--- config.mk ---
export PLATFORM = ihp-sg13g2
export DESIGN_NAME = pingpong_nport_buf_flat
export DESIGN_NICKNAME = d
export VERILOG_FILES = /design/src/rtl/pingpong_nport_buf_pkg.sv /design/src/rtl/pingpong_nport_buf_if.sv /design/src/rtl/pingpong_nport_buf_bank.sv /design/src/rtl/pingpong_nport_buf.sv /design/src/flat_wrapper.sv
export SDC_FILE = /design/constraint.sdc
export NUM_CORES = 1
export LEC_CHECK = 0
export BUFFER_PORTS_ARGS = -buffer_cell sg13g2_buf_4
export CORE_ASPECT_RATIO = 1.25
export CORE_MARGIN = 24
export CORE_UTILIZATION = 50
export DETAILED_ROUTE_END_ITERATION = 6
export HOLD_SLACK_MARGIN = 0.06
export PLACE_DENSITY = 0.72
export SYNTH_ARGS = -nofsm -noshare
export SYNTH_HDL_FRONTEND = slang
export SYNTH_SLANG_ARGS = --single-unit
--- constraint.sdc ---
create_clock -name clk -period 2.2 [get_ports clk]
set_input_delay 0.55 -clock clk [delete_from_list [all_inputs] [get_ports clk]]
set_output_delay 0.55 -clock clk [all_outputs]
set_load 0.02 [all_outputs]
--- src/rtl/pingpong_nport_buf_pkg.sv ---
// Shared constants and helpers for the ping-pong N-port buffer.
// Latency: n/a (declarations only).
// Backpressure: n/a.
package pingpong_buf_pkg;

   // Two banks: one owned by the writer, one by the reader.
   localparam int BANK_NUM = 2;

   // Bit offset of slot k on a packed bus of w-bit slots.
   function automatic int slot_lsb(input int k, input int w);
      return k * w;
   endfunction

endpackage

--- src/rtl/pingpong_nport_buf_if.sv ---
// Handshake and data bus between the feature-map loader/window fetch and the buffer.
// Latency: n/a (wiring only).
// Backpressure: wr_ready / rd_bank_valid report bank ownership.
// Ports: write side (wr_*), shared-address read side (rd_*), debug bank indices, sticky err.
interface pingpong_nport_buf_if #(
   parameter int WIDTH      = 8,
   parameter int ADDR_WIDTH = 16,
   parameter int PORT_NUM   = 4
);
   logic                           wr_en;
   logic [ADDR_WIDTH-1:0]          wr_addr_1P;
   logic [WIDTH-1:0]               wr_data_1P;
   logic                           wr_commit;
   logic                           wr_ready;
   logic                           rd_en;
   logic [PORT_NUM*ADDR_WIDTH-1:0] rd_addr_NP;
   logic [PORT_NUM*WIDTH-1:0]      rd_data_NP;
   logic                           rd_data_valid;
   logic                           rd_bank_valid;
   logic                           rd_release;
   logic                           wr_bank;
   logic                           rd_bank;
   logic                           err;

   // Producer/consumer side of the buffer.
   modport master (
      output wr_en, wr_addr_1P, wr_data_1P, wr_commit, rd_en, rd_addr_NP, rd_release,
      input  wr_ready, rd_data_NP, rd_data_valid, rd_bank_valid, wr_bank, rd_bank, err
   );

   // The buffer itself.
   modport slave (
      input  wr_en, wr_addr_1P, wr_data_1P, wr_commit, rd_en, rd_addr_NP, rd_release,
      output wr_ready, rd_data_NP, rd_data_valid, rd_bank_valid, wr_bank, rd_bank, err
   );
endinterface

--- src/rtl/pingpong_nport_buf_bank.sv ---
// dbuf_bank: DEPTH x WIDTH storage, one synchronous write port, PORT_NUM combinational read ports.
// Latency: write lands at the clock edge; reads are asynchronous index lookups.
// Backpressure: none; the caller qualifies we and range-checks addresses.
// Ports: clk, we/waddr/wdata (write), raddr (packed indices) -> rdata (packed words).
module dbuf_bank #(
   parameter int WIDTH    = 8,
   parameter int DEPTH    = 32,
   parameter int IDX_W    = 5,
   parameter int PORT_NUM = 4
) (
   input  logic                      clk,
   input  logic                      we,
   input  logic [IDX_W-1:0]          waddr,
   input  logic [WIDTH-1:0]          wdata,
   input  logic [PORT_NUM*IDX_W-1:0] raddr,
   output logic [PORT_NUM*WIDTH-1:0] rdata
);
   import pingpong_buf_pkg::*;

   // Contents are intentionally not reset; they are don't-care until written.
   logic [WIDTH-1:0] mem [DEPTH];

   always_ff @(posedge clk) begin
      if (we) begin
         mem[waddr] <= wdata;
      end
   end

   for (genvar k = 0; k < PORT_NUM; k++) begin : g_rd
      localparam int IL = slot_lsb(k, IDX_W);
      localparam int DL = slot_lsb(k, WIDTH);
      assign rdata[DL +: WIDTH] = mem[raddr[IL +: IDX_W]];
   end
endmodule

--- src/rtl/pingpong_nport_buf.sv ---
// Ping-pong buffer: writer fills one bank while PORT_NUM readers consume the other.
// Latency: read data registered, 1 cycle after an accepted rd_en; flags update 1 cycle after commit/release.
// Backpressure: wr_ready=0 while writer bank is full; illegal strobes are dropped and set sticky err.
// Ports: clk, rst (async active-high), bus (slave modport of pingpong_nport_buf_if).
module pingpong_nport_buf #(
   parameter int WIDTH      = 8,
   parameter int DEPTH      = 32,
   parameter int ADDR_WIDTH = 16,
   parameter int PORT_NUM   = 4
) (
   input logic                  clk,
   input logic                  rst,
   pingpong_nport_buf_if.slave  bus
);
   import pingpong_buf_pkg::*;

   localparam int                    IDX_W   = (DEPTH > 1) ? $clog2(DEPTH) : 1;
   localparam logic [ADDR_WIDTH-1:0] DEPTH_A = ADDR_WIDTH'(DEPTH);

   logic [BANK_NUM-1:0]       full;
   logic                      wr_ptr;
   logic                      rd_ptr;
   logic                      err_q;
   logic [PORT_NUM*WIDTH-1:0] rd_data_q;
   logic                      rd_valid_q;

   logic                      wr_ready;
   logic                      rd_bank_valid;
   logic                      wr_in_range;
   logic                      wr_ok;
   logic                      commit_ok;
   logic                      release_ok;
   logic                      rd_ok;
   logic                      err_evt;
   logic [BANK_NUM-1:0]       full_nxt;
   logic [PORT_NUM*IDX_W-1:0] rd_idx;
   logic [PORT_NUM*WIDTH-1:0] bank0_rdata;
   logic [PORT_NUM*WIDTH-1:0] bank1_rdata;
   logic [PORT_NUM*WIDTH-1:0] rd_mux;

   assign wr_ready      = !full[wr_ptr];
   assign rd_bank_valid = full[rd_ptr];
   assign wr_in_range   = bus.wr_addr_1P < DEPTH_A;
   assign wr_ok         = bus.wr_en & wr_ready & wr_in_range;
   assign commit_ok     = bus.wr_commit & wr_ready;
   assign release_ok    = bus.rd_release & rd_bank_valid;
   assign rd_ok         = bus.rd_en & rd_bank_valid;

   // Out-of-range read addresses are benign (slot returns 0); only writer/handshake misuse is an error.
   assign err_evt = (bus.wr_en & !wr_ready)
                  | (bus.wr_en & !wr_in_range)
                  | (bus.wr_commit & !wr_ready)
                  | (bus.rd_release & !rd_bank_valid);

   // Commit needs an empty bank and release a full one, so they never touch the same bit.
   always_comb begin
      full_nxt = full;
      if (commit_ok) begin
         full_nxt[wr_ptr] = 1'b1;
      end
      if (release_ok) begin
         full_nxt[rd_ptr] = 1'b0;
      end
   end

   dbuf_bank #(.WIDTH(WIDTH), .DEPTH(DEPTH), .IDX_W(IDX_W), .PORT_NUM(PORT_NUM)) u_bank0 (
      .clk   (clk),
      .we    (wr_ok & (wr_ptr == 1'b0)),
      .waddr (bus.wr_addr_1P[IDX_W-1:0]),
      .wdata (bus.wr_data_1P),
      .raddr (rd_idx),
      .rdata (bank0_rdata)
   );

   dbuf_bank #(.WIDTH(WIDTH), .DEPTH(DEPTH), .IDX_W(IDX_W), .PORT_NUM(PORT_NUM)) u_bank1 (
      .clk   (clk),
      .we    (wr_ok & (wr_ptr == 1'b1)),
      .waddr (bus.wr_addr_1P[IDX_W-1:0]),
      .wdata (bus.wr_data_1P),
      .raddr (rd_idx),
      .rdata (bank1_rdata)
   );

   for (genvar k = 0; k < PORT_NUM; k++) begin : g_port
      localparam int AL = slot_lsb(k, ADDR_WIDTH);
      localparam int IL = slot_lsb(k, IDX_W);
      localparam int DL = slot_lsb(k, WIDTH);
      logic in_range;
      assign in_range             = bus.rd_addr_NP[AL +: ADDR_WIDTH] < DEPTH_A;
      assign rd_idx[IL +: IDX_W]  = bus.rd_addr_NP[AL +: IDX_W];
      assign rd_mux[DL +: WIDTH]  = !in_range ? '0
                                  : (rd_ptr ? bank1_rdata[DL +: WIDTH] : bank0_rdata[DL +: WIDTH]);
   end

   always_ff @(posedge clk or posedge rst) begin
      if (rst) begin
         full       <= '0;
         wr_ptr     <= 1'b0;
         rd_ptr     <= 1'b0;
         err_q      <= 1'b0;
         rd_data_q  <= '0;
         rd_valid_q <= 1'b0;
      end else begin
         full       <= full_nxt;
         wr_ptr     <= wr_ptr ^ commit_ok;
         rd_ptr     <= rd_ptr ^ release_ok;
         err_q      <= err_q | err_evt;
         rd_valid_q <= rd_ok;
         // rd_mux was built from the pre-release rd_ptr, so a same-cycle release still reads its bank.
         if (rd_ok) begin
            rd_data_q <= rd_mux;
         end
      end
   end

   assign bus.wr_ready      = wr_ready;
   assign bus.rd_bank_valid = rd_bank_valid;
   assign bus.rd_data_NP    = rd_data_q;
   assign bus.rd_data_valid = rd_valid_q;
   assign bus.wr_bank       = wr_ptr;
   assign bus.rd_bank       = rd_ptr;
   assign bus.err           = err_q;
endmodule
--- src/flat_wrapper.sv ---
// flat-port wrapper written by rule: the top's interface ports become plain ports
module pingpong_nport_buf_flat import pingpong_buf_pkg::*;
#(
   parameter int WIDTH      = 8,
   parameter int DEPTH      = 32,
   parameter int ADDR_WIDTH = 16,
   parameter int PORT_NUM   = 4
)
  (clk, rst, bus_wr_en, bus_wr_addr_1P, bus_wr_data_1P, bus_wr_commit, bus_rd_en, bus_rd_addr_NP, bus_rd_release, bus_wr_ready, bus_rd_data_NP, bus_rd_data_valid, bus_rd_bank_valid, bus_wr_bank, bus_rd_bank, bus_err);
  pingpong_nport_buf_if #(.WIDTH(WIDTH), .ADDR_WIDTH(ADDR_WIDTH), .PORT_NUM(PORT_NUM)) bus_i ();
  input logic clk;
  input logic rst;
  input wire logic [$bits(bus_i.wr_en)-1:0] bus_wr_en;
  input wire logic [$bits(bus_i.wr_addr_1P)-1:0] bus_wr_addr_1P;
  input wire logic [$bits(bus_i.wr_data_1P)-1:0] bus_wr_data_1P;
  input wire logic [$bits(bus_i.wr_commit)-1:0] bus_wr_commit;
  input wire logic [$bits(bus_i.rd_en)-1:0] bus_rd_en;
  input wire logic [$bits(bus_i.rd_addr_NP)-1:0] bus_rd_addr_NP;
  input wire logic [$bits(bus_i.rd_release)-1:0] bus_rd_release;
  output wire logic [$bits(bus_i.wr_ready)-1:0] bus_wr_ready;
  output wire logic [$bits(bus_i.rd_data_NP)-1:0] bus_rd_data_NP;
  output wire logic [$bits(bus_i.rd_data_valid)-1:0] bus_rd_data_valid;
  output wire logic [$bits(bus_i.rd_bank_valid)-1:0] bus_rd_bank_valid;
  output wire logic [$bits(bus_i.wr_bank)-1:0] bus_wr_bank;
  output wire logic [$bits(bus_i.rd_bank)-1:0] bus_rd_bank;
  output wire logic [$bits(bus_i.err)-1:0] bus_err;
  assign bus_i.wr_en = bus_wr_en;
  assign bus_i.wr_addr_1P = bus_wr_addr_1P;
  assign bus_i.wr_data_1P = bus_wr_data_1P;
  assign bus_i.wr_commit = bus_wr_commit;
  assign bus_i.rd_en = bus_rd_en;
  assign bus_i.rd_addr_NP = bus_rd_addr_NP;
  assign bus_i.rd_release = bus_rd_release;
  assign bus_wr_ready = bus_i.wr_ready;
  assign bus_rd_data_NP = bus_i.rd_data_NP;
  assign bus_rd_data_valid = bus_i.rd_data_valid;
  assign bus_rd_bank_valid = bus_i.rd_bank_valid;
  assign bus_wr_bank = bus_i.wr_bank;
  assign bus_rd_bank = bus_i.rd_bank;
  assign bus_err = bus_i.err;
  pingpong_nport_buf #(.WIDTH(WIDTH), .DEPTH(DEPTH), .ADDR_WIDTH(ADDR_WIDTH), .PORT_NUM(PORT_NUM)) u_core (.clk(clk), .rst(rst), .bus(bus_i));
endmodule
==> results of run 1 <==
==> logic make-up after synthesis <==
kind of cell,count (synthesis),synth area share (%)
and+or+nand+nor,494,6.17
DFF,550,36.9
muxes,1129,43.6
other,1,0.00995
buffers and inverters,880,11.0
AOI/OAI and AO/OA,163,2.25
==> cell usage in the layout, fill, tap and decap left out, types with 8 or more instances in the layout <==
| cell type | instances |
|---|---|
| mux4_1 | 568 |
| mux2_1 | 560 |
| dfrbpq_1 | 550 |
| tiehi | 512 |
| buf_1 | 304 |
| buf_4 | 188 |
| buf_8 | 111 |
| buf_16 | 101 |
| nand2_1 | 100 |
| buf_2 | 99 |
| o21ai_1 | 74 |
| nand2b_1 | 70 |
| nor2_1 | 59 |
| nand3_1 | 58 |
| a22oi_1 | 45 |
| nor2_2 | 33 |
| nor2b_1 | 30 |
| nand4_1 | 30 |
| a21oi_1 | 28 |
| nor3_1 | 22 |
| inv_1 | 18 |
| or2_1 | 18 |
| and2_1 | 18 |
| nor4_1 | 16 |
| a221oi_1 | 13 |
| nand2_2 | 11 |
| nand3b_1 | 8 |
==> cell type report <==
| cell class | count | area [um^2] |
|---|---|---|
| Sequential cell | 550 | 26900 |
| Clock inverter | 1 | 7.26 |
| Multi-Input combinational cell | 1786 | 38000 |
| Clock buffer | 97 | 4400 |
| Fill cell | 6998 | 62700 |
| Inverter | 19 | 105 |
| Timing Repair Buffer | 706 | 8630 |
| Tie cell | 512 | 3720 |
==> synth_stat cells, drive strengths merged (28+ instances only) <==
cell and number:
mux4 568, nand3 58, nand2b 73, nand4 30
nor2 92, nand2 111, o21ai 74, nor2b 30
buf 852, a22oi 45, mux2 561, dfrbpq 550
a21oi 28
==> stage by stage <==
step	hold slack (ps)	total power [mW]	setup WS [ps]	std cells
after floorplan	322	15.8	368	3728
after global placement	292	16.6	44.0	3572
after detailed placement	295	16.6	-165	3573
after CTS	303	26.2	259	3671
after global routing	310	26.7	186	3671
final	311	26.3	165	3671
==> per-layer routing <==
metal / up-vias / share of wire, % / global-route usage, %
Metal3: 1977 / 44 / 21.2
Metal1: 13100 / - / -
Metal4: 103 / 10 / 2.36
Metal5: - / 0.76 / 0.240
Metal2: 14600 / 45 / 33.0
==> flip-flops by register name, indices dropped and copies added, names as in the netlist <==
| name | cells |
|---|---|
| u_core.bus.rd_data_valid | 1 |
| u_core.full | 2 |
| u_core.bus.wr_bank | 1 |
| u_core.u_bank1.mem | 256 |
| u_core.u_bank0.mem | 256 |
| u_core.bus.err | 1 |
| u_core.bus.rd_data_NP | 32 |
| u_core.bus.rd_bank | 1 |
==> how the worst max path moves through the flow <==
stage / from / end / slack [ps] / cells past startpoint
global route: bus_rd_addr_NP[18] / u_core.bus.rd_data_NP[8] / 190 / 8
global placement: bus_wr_addr_1P[9] / u_core.u_bank1.mem[23][4] / 40 / 10
floorplan: bus_rd_addr_NP[18] / u_core.bus.rd_data_NP[12] / 370 / 8
finish: bus_rd_addr_NP[18] / u_core.bus.rd_data_NP[13] / 160 / 8
CTS: bus_rd_addr_NP[18] / u_core.bus.rd_data_NP[8] / 260 / 8
detailed placement: bus_rd_addr_NP[18] / u_core.bus.rd_data_NP[13] / -170 / 8
==> critical path: cells and delay by family <==
family / cells / cell delay, ps
and+or+nand+nor: 1 / 140
muxes: 2 / 610
buffers and inverters: 4 / 680
AOI/OAI and AO/OA: 1 / 260
==> power by group <==
part | internal, mW | switching, mW
registers | 13.6 | 0.0261
logic | 1.60 | 1.38
clock network | 6.40 | 3.31
==> metrics, run 1 <==
Metal4 WL 20800 um; per-cell routed wire length 55.1 um; outcome finished with violations; Worst setup SP type input port; P_leak 4540 nW; post-route ant nets 0; skew final 14.4 ps; Area after DPL 77400 um^2; max-fanout violation count 1; DR vias 29800; GRT overflow 0; CP Cell Sequence buf_4 > buf_8 > buf_8 > buf_1 > mux4_1 > mux4_1 > a22oi_1 > nand3_1; Slew Viols, Final 0; Die H 475 um; vias in the first global route 29000; # IOs 132; Setup TNS Final 0 ps; Hold Path End u_core.bus.rd_data_NP[6]; Root Buffer buf_16; initial antenna violation count 1; Mapped Area 73000 um^2; critical path required time 2410 ps; die area 185000 um^2; CP max stage cell buf_1; PwrDens 322 nW/um^2; Setup Crit Path Kind input port to register; worst r2r src u_core.full[0]; pin count of the biggest net entering global routing 17; Synth Flop Type dfrbpq_1; Post-CTS Resized 0; Vias/cell 8.12; r2r setup slk 390 ps; Fin. Hold Viols 0; area delta synth->final 12.0%; htree depth 4; max incr delay on CP 320 ps; NumNets Final 3755; ant diodes 0; DIE WIDTH 390 um; Register-to-Register Path Depth 9; clock transition at the registers of the reported paths 20 ps; final setup vio count 0; Worst R2R End u_core.u_bank1.mem[23][0]; worst hold start u_core.bus.rd_data_NP[6]; Post-CTS Repair Setup Buffers 0; gpl congestion 0.617; WL Metal2 91900 um; CTS tree done; drt drc 0; Max-cap violations 0; worst min-delay path class register to register; fmax 491 MHz; leading area contributor after synthesis dfrbpq_1; final wirelength 202000 um; share of post-route cells with drive strength above 1 15.0%; crit path DAT 2240 ps; Port Buffers 131; clock sinks 550; clock tree buffer depth 3; Slew headroom 83.9%; core area 144000 um^2; WHS Path Cells 2; critical path capture point type register; Distinct cells, synth 37; Final min period 2040 ps; VDD IR max 14.5 mV; drt pass-1 iters 7; final core occ 56.6%; post-synth top area share 36.9%; Well Taps 0; clock buffer count from CTS 86; worst slew pin tran 404 ps; synth top area cells dfrbpq_1 37%, mux4_1 30%, mux2_1 14%; post-route cell area 81800 um^2; RSZ-0062 raised after global routing false; cts hold-fix bufs 0; Yosys warning count 1; row cnt 112; failing checks fanout limit; Starting DRT DRC Count 3113; post-synthesis sequential area ratio 36.9%; worst-path maximum fanout 8; Starting Density 50.5%; syn_area_per_cell 22.7 um^2; HPWL after DPL 161000 um; FF+latch count, synth 550; Clock Latency Late Sink 350 ps; Final period util 92.5%; GRT Overall Usage 13.8%; post-synthesis instance total 3217; first-pass GRT wire length 280000 um; Metal3 routed WL 88200 um
(Power assumes the default switching activity.)
==> run 2, diff against run 1 <==
--- a/config.mk
+++ b/config.mk
@@ -11,7 +11,9 @@
 export CORE_UTILIZATION = 50
 export DETAILED_ROUTE_END_ITERATION = 6
 export HOLD_SLACK_MARGIN = 0.06
-export PLACE_DENSITY = 0.72
+export PLACE_DENSITY = 0.71
+export SLEW_MARGIN = 15
 export SYNTH_ARGS = -nofsm -noshare
 export SYNTH_HDL_FRONTEND = slang
+export SYNTH_HIERARCHICAL = 1
 export SYNTH_SLANG_ARGS = --single-unit
==> run 2 against run 1 <==
Effect of this change:
- the flow still finishes with violations (fanout limit)
- sequential share of layout area fell by 0.44 points
- wire length fell by 9.3%
- synthesized cell count fell by 3.5%
- global-route usage fell by 1.5 points
- design area rose by 1.4%
- synthesized area rose by 3.1%
- sequential cell count did not move
- total power barely moved
- first-iteration DRC count fell by 31%
- largest cell class unchanged
==> metrics, run 2 <==
fmax 493 MHz; Starting Density 50.4%; Worst setup SP type input port; Setup Crit Path Kind input port to register; Fin. Hold Viols 0; P_leak 4800 nW; DIE WIDTH 395 um; Post-CTS Resized 0; syn_area_per_cell 24.2 um^2; outcome finished with violations; worst-path maximum fanout 8; share of post-route cells with drive strength above 1 17.0%; Final period util 92.2%; Die H 482 um; Clock Latency Late Sink 350 ps; die area 190000 um^2; crit path DAT 2250 ps; Place WS -117 ps; DP Cell Count 3465; DR vias 27600; FF+latch count, synth 550; final wirelength 184000 um; critical path required time 2420 ps; Starting DRT DRC Count 2136; htree depth 4; Register Area 26900 um^2; pin count of the biggest net entering global routing 17; final core occ 55.5%; GRT overflow 0; VDD IR max 10.0 mV; count of non-filler cells in the finished layout 3563; Vias/cell 7.74; CP Cell Sequence buf_4 > buf_8 > buf_1 > buf_1 > mux4_1 > mux2_1 > a22oi_1 > nand3_1 > mux2_1 > nand2_1 > o21ai_1; HPWL after DPL 148000 um; CP Buf/Inv Count 4; RSZ-0062 raised after global routing false; initial antenna violation count 0; vias in the first global route 27900; synth top area cells dfrbpq_1 36%, mux4_1 29%, mux2_1 16%; post-synthesis instance total 3106; Slew Viols, Final 0; NumNets Final 3647; worst setup margin 171 ps; drt drc 0; post-route ant nets 0; Power, Total 26.4 mW; leading area contributor after synthesis dfrbpq_1; most frequent cells in the layout 675 x mux2_1, 582 x mux4_1, 550 x dfrbpq_1; worst min-delay path class register to register; post-synth top area share 35.8%; failing checks fanout limit; max-fanout violation count 1; Root Buffer buf_16; row cnt 114; skew final 15.4 ps; clock buffer count from CTS 86; clock sinks 550; Mapped Area 75300 um^2; Post-synth top cells 675 x mux2_1, 586 x buf_1, 582 x mux4_1; post-synthesis sequential area ratio 35.8%; top-count cell post-synth mux2_1; CP max stage cell buf_1; total of fill cells in the finished design 7264; max incr delay on CP 330 ps; core area 149000 um^2; Slew headroom 81.9%; gpl congestion 0.522; clock tree buffer depth 3; ant diodes 0; worst slew pin tran 455 ps; CP top delay family buffers and inverters; drt pass-1 iters 5; Max-cap violations 0; Final min period 2030 ps; GRT Overall Usage 12.3%; per-cell routed wire length 51.5 um; cts hold-fix bufs 0; CTS tree done; Yosys warning count 6; area delta synth->final 10.1%; Distinct cells, synth 39; clock transition at the registers of the reported paths 20 ps; Setup TNS Final 0 ps; PwrDens 318 nW/um^2; first-pass GRT wire length 257000 um; Port Buffers 131; Post-CTS Repair Setup Buffers 0; Well Taps 0; critical path capture point type register; commonest non-fill, non-tap cell in the layout mux2_1; Synth Flop Type dfrbpq_1; # IOs 132; area of the multi-input gates 38500 um^2; final setup vio count 0
-- run 2: cells by family after synthesis --
| family | count (synthesis) | share of synthesized area [%] |
|---|---|---|
| compound gates | 90 | 1.18 |
| buf+inv | 874 | 13.0 |
| flops | 550 | 35.8 |
| mux | 1258 | 45.8 |
| other cells | 2 | 0.0193 |
| simple gates | 332 | 4.27 |
-- run 2: layer usage --
layer	vias to the layer above	wire, um	GRT usage, %
Metal1	12800	-	-
Metal2	13600	96400	31.3
Metal3	1222	73700	17.7
Metal4	8	13500	1.68
Metal5	-	101	0
-- run 2: layout make-up --
type	count	share of cell area (%)
repair buffers	695	11.0
flip-flops and latches	550	32.5
clock inverters	1	0.00876
inverters	28	0.204
clock buffers	97	5.31
tie cells	512	4.48
multi-input cells	1680	46.5
-- run 2: path summary, 6_finish.rpt --
check	slack, ps	cells after the start	startpoint	endpoint
max in group asynchronous	1160	4	rst	u_core/bus.rd_data_NP[11]
max	170	11	bus_rd_addr_NP[33]	u_core/bus.rd_data_NP[22]
min reg2reg	280	2	u_core/bus.rd_data_NP[22]	u_core/bus.rd_data_NP[22]
min in group asynchronous	510	2	rst	u_core/bus.rd_data_NP[16]
min	280	2	u_core/bus.rd_data_NP[22]	u_core/bus.rd_data_NP[22]
max reg2reg	280	11	u_core/bus.wr_bank	u_core/u_bank1/mem[12][0]
-- run 2: through the flow --
| stage | area [um^2] | hold WS (ps) |
|---|---|---|
| finish | 82900 | 284 |
| global route | 82900 | 300 |
| CTS | 82900 | 289 |
| detailed placement | 78500 | 281 |
| global placement | 78500 | 275 |
| floorplan | 79000 | 317 |
-- run 2: power breakdown --
part | total, mW | switching, mW | internal [mW]
logic | 3.03 | 1.29 | 1.74
clock network | 9.68 | 3.27 | 6.40
registers | 13.6 | 0.0366 | 13.6
total | 26.4 | 4.60 | 21.7
-- run 2: tightest hold or removal path, stage by stage (launching register included) --
cell and delay [ps]:
dfrbpq_1 170, nand2_1 40, o21ai_1 40
==> run 3, diff against run 2 <==
--- a/config.mk
+++ b/config.mk
@@ -11,9 +11,11 @@
 export CORE_UTILIZATION = 50
 export DETAILED_ROUTE_END_ITERATION = 6
 export HOLD_SLACK_MARGIN = 0.06
-export PLACE_DENSITY = 0.71
+export PLACE_DENSITY_LB_ADDON = 0.1
+export RECOVER_POWER = 25
 export SLEW_MARGIN = 15
 export SYNTH_ARGS = -nofsm -noshare
 export SYNTH_HDL_FRONTEND = slang
 export SYNTH_HIERARCHICAL = 1
 export SYNTH_SLANG_ARGS = --single-unit
+export TNS_END_PERCENT = 100
==> run 3 against run 2 <==
Effect of this change:
- the run still ends with fanout limit unresolved
- final cell count grew 0.90%
- worst hold slack lost 2.9 ps
- critical path type unchanged
- design area grew 0.48%
- register-to-register slack lost 80 ps
==> metrics, run 3 (synthesis gave the netlist of run 2 again) <==
Root Buffer buf_16; clock sinks 550; DIE WIDTH 395 um; Fin. Hold Viols 0; final core occ 55.8%; Slew headroom 83.4%; Cell Int Power 21.8 mW; max-fanout violation count 1; pin count of the biggest net entering global routing 17; area delta synth->final 10.7%; Clk pwr share 36.8%; Register Area 26900 um^2; critical path capture point type register; DR vias 27700; DP Cell Count 3496; NumNets Final 3679; Clock Latency Late Sink 350 ps; # IOs 132; grt peak-use layer Metal2; CP max stage cell buf_1; VDD IR max 6.06 mV; critical path required time 2420 ps; final setup vio count 0; GR Util Metal3 19.1%; total of fill cells in the finished design 7417; Final period util 99.9%; clock transition at the registers of the reported paths 20 ps; Vias/cell 7.70; area of the multi-input gates 38500 um^2; post-route ant nets 0; Setup Crit Path Kind input port to register; clock buffer count from CTS 86; core area 149000 um^2; Worst setup SP type input port; crit path DAT 2410 ps; Starting DRT DRC Count 2119; gpl congestion 0.519; RSZ-0062 raised after global routing false; share of post-route cells with drive strength above 1 16.0%; outcome finished with violations; CTS tree done; Metal2 track demand over resource 34.9%; Final min period 2200 ps; htree depth 4; max incr delay on CP 370 ps; drt pass-1 iters 6; combinational power share 11.6%; PwrDens 318 nW/um^2; Psw 4.71 mW; final wirelength 199000 um; row cnt 114; vias in the first global route 27900; Seq pwr share 51.6%; count of non-filler cells in the finished layout 3595; drt drc 0; P_leak 4750 nW; Die H 482 um; Max-cap violations 0; Well Taps 0; Global Route Metal4 Usage 1.14%; GRT overflow 0; Power, Total 26.5 mW; Starting Density 50.4%; Slew Viols, Final 0; die area 190000 um^2; worst slew pin tran 416 ps; first-pass GRT wire length 273000 um; initial antenna violation count 0; failing checks fanout limit; HPWL after DPL 159000 um; fmax 455 MHz; Switching Fraction 17.8%; most frequent cells in the layout 676 x mux2_1, 582 x mux4_1, 549 x dfrbpq_1; GRT Overall Usage 13.4%; ant diodes 0; CP Cell Sequence buf_4 > buf_1 > buf_8 > buf_4 > mux4_1 > mux4_1 > inv_1 > o21ai_1 > mux2_1 > nand2_1 > o21ai_1; worst-path maximum fanout 8; Setup TNS Final 0 ps; worst min-delay path class register to register; per-cell routed wire length 55.4 um; commonest non-fill, non-tap cell in the layout mux2_1; clock tree buffer depth 3; Port Buffers 131; skew final 11.1 ps
[run 3: repair_timing]
item                       CTS  global route
setup endpoints to repair   48            21
setup buffers                1             0
pin swaps                    1             0
resized for setup            0             1
hold buffers                 0             0
[run 3: worst max-delay path, delay by kind of cell]
kind	cells	cell delay (ps)
simple gates	1	60
mux	3	540
buf+inv	5	930
compound gates	2	310
[run 3: cell type report]
class                   instances  area share [%]
multi-input cells            1680            46.3
clock inverters                 1         0.00871
flip-flops and latches        550            32.4
clock buffers                  97            5.28
tie cells                     512            4.46
repair buffers                727            11.4
inverters                      28           0.203
[run 3: per-stage QoR]
step | setup WS (ps) | instance area [um^2] | hold slack [ps]
detailed placement | -250 | 79400 | 280
floorplan | 327 | 79000 | 317
CTS | 118 | 83900 | 288
global route | 50.4 | 83300 | 299
finish | 1.92 | 83300 | 281
global placement | -256 | 79400 | 275
[run 3: metal layers]
metal | share of wire [%] | wire length [um]
Metal4 | 5.5 | 10900
Metal3 | 40 | 79100
Metal2 | 55 | 109000
Metal5 | 0.0010 | 2
[run 3: path summary, 6_finish.rpt]
| check | to | start | cells past startpoint | slack (ps) |
|---|---|---|---|---|
| min in group asynchronous | u_core/bus.rd_data_NP[25] | rst | 2 | 720 |
| setup / recovery | u_core/bus.rd_data_NP[2] | bus_rd_addr_NP[2] | 11 | 2 |
| setup reg to reg | u_core/u_bank1/mem[26][7] | u_core/bus.wr_bank | 10 | 200 |
| hold reg to reg | u_core/bus.rd_data_NP[14] | u_core/bus.rd_data_NP[14] | 2 | 280 |
| max in group asynchronous | u_core/bus.rd_data_NP[19] | rst | 4 | 830 |
| hold / removal | u_core/bus.rd_data_NP[14] | u_core/bus.rd_data_NP[14] | 2 | 280 |
[run 3: power by group through the flow]
stage / Sequential [mW] / Combinational, mW / Clock, mW
5_1_grt: 13.7 / 3.18 / 10.1
2_1_floorplan: 13.8 / 2.41 / 0
3_5_place_dp: 13.8 / 3.07 / 0
3_3_place_gp: 13.8 / 3.04 / 0
4_1_cts: 13.7 / 3.07 / 9.74
6_report: 13.7 / 3.07 / 9.75
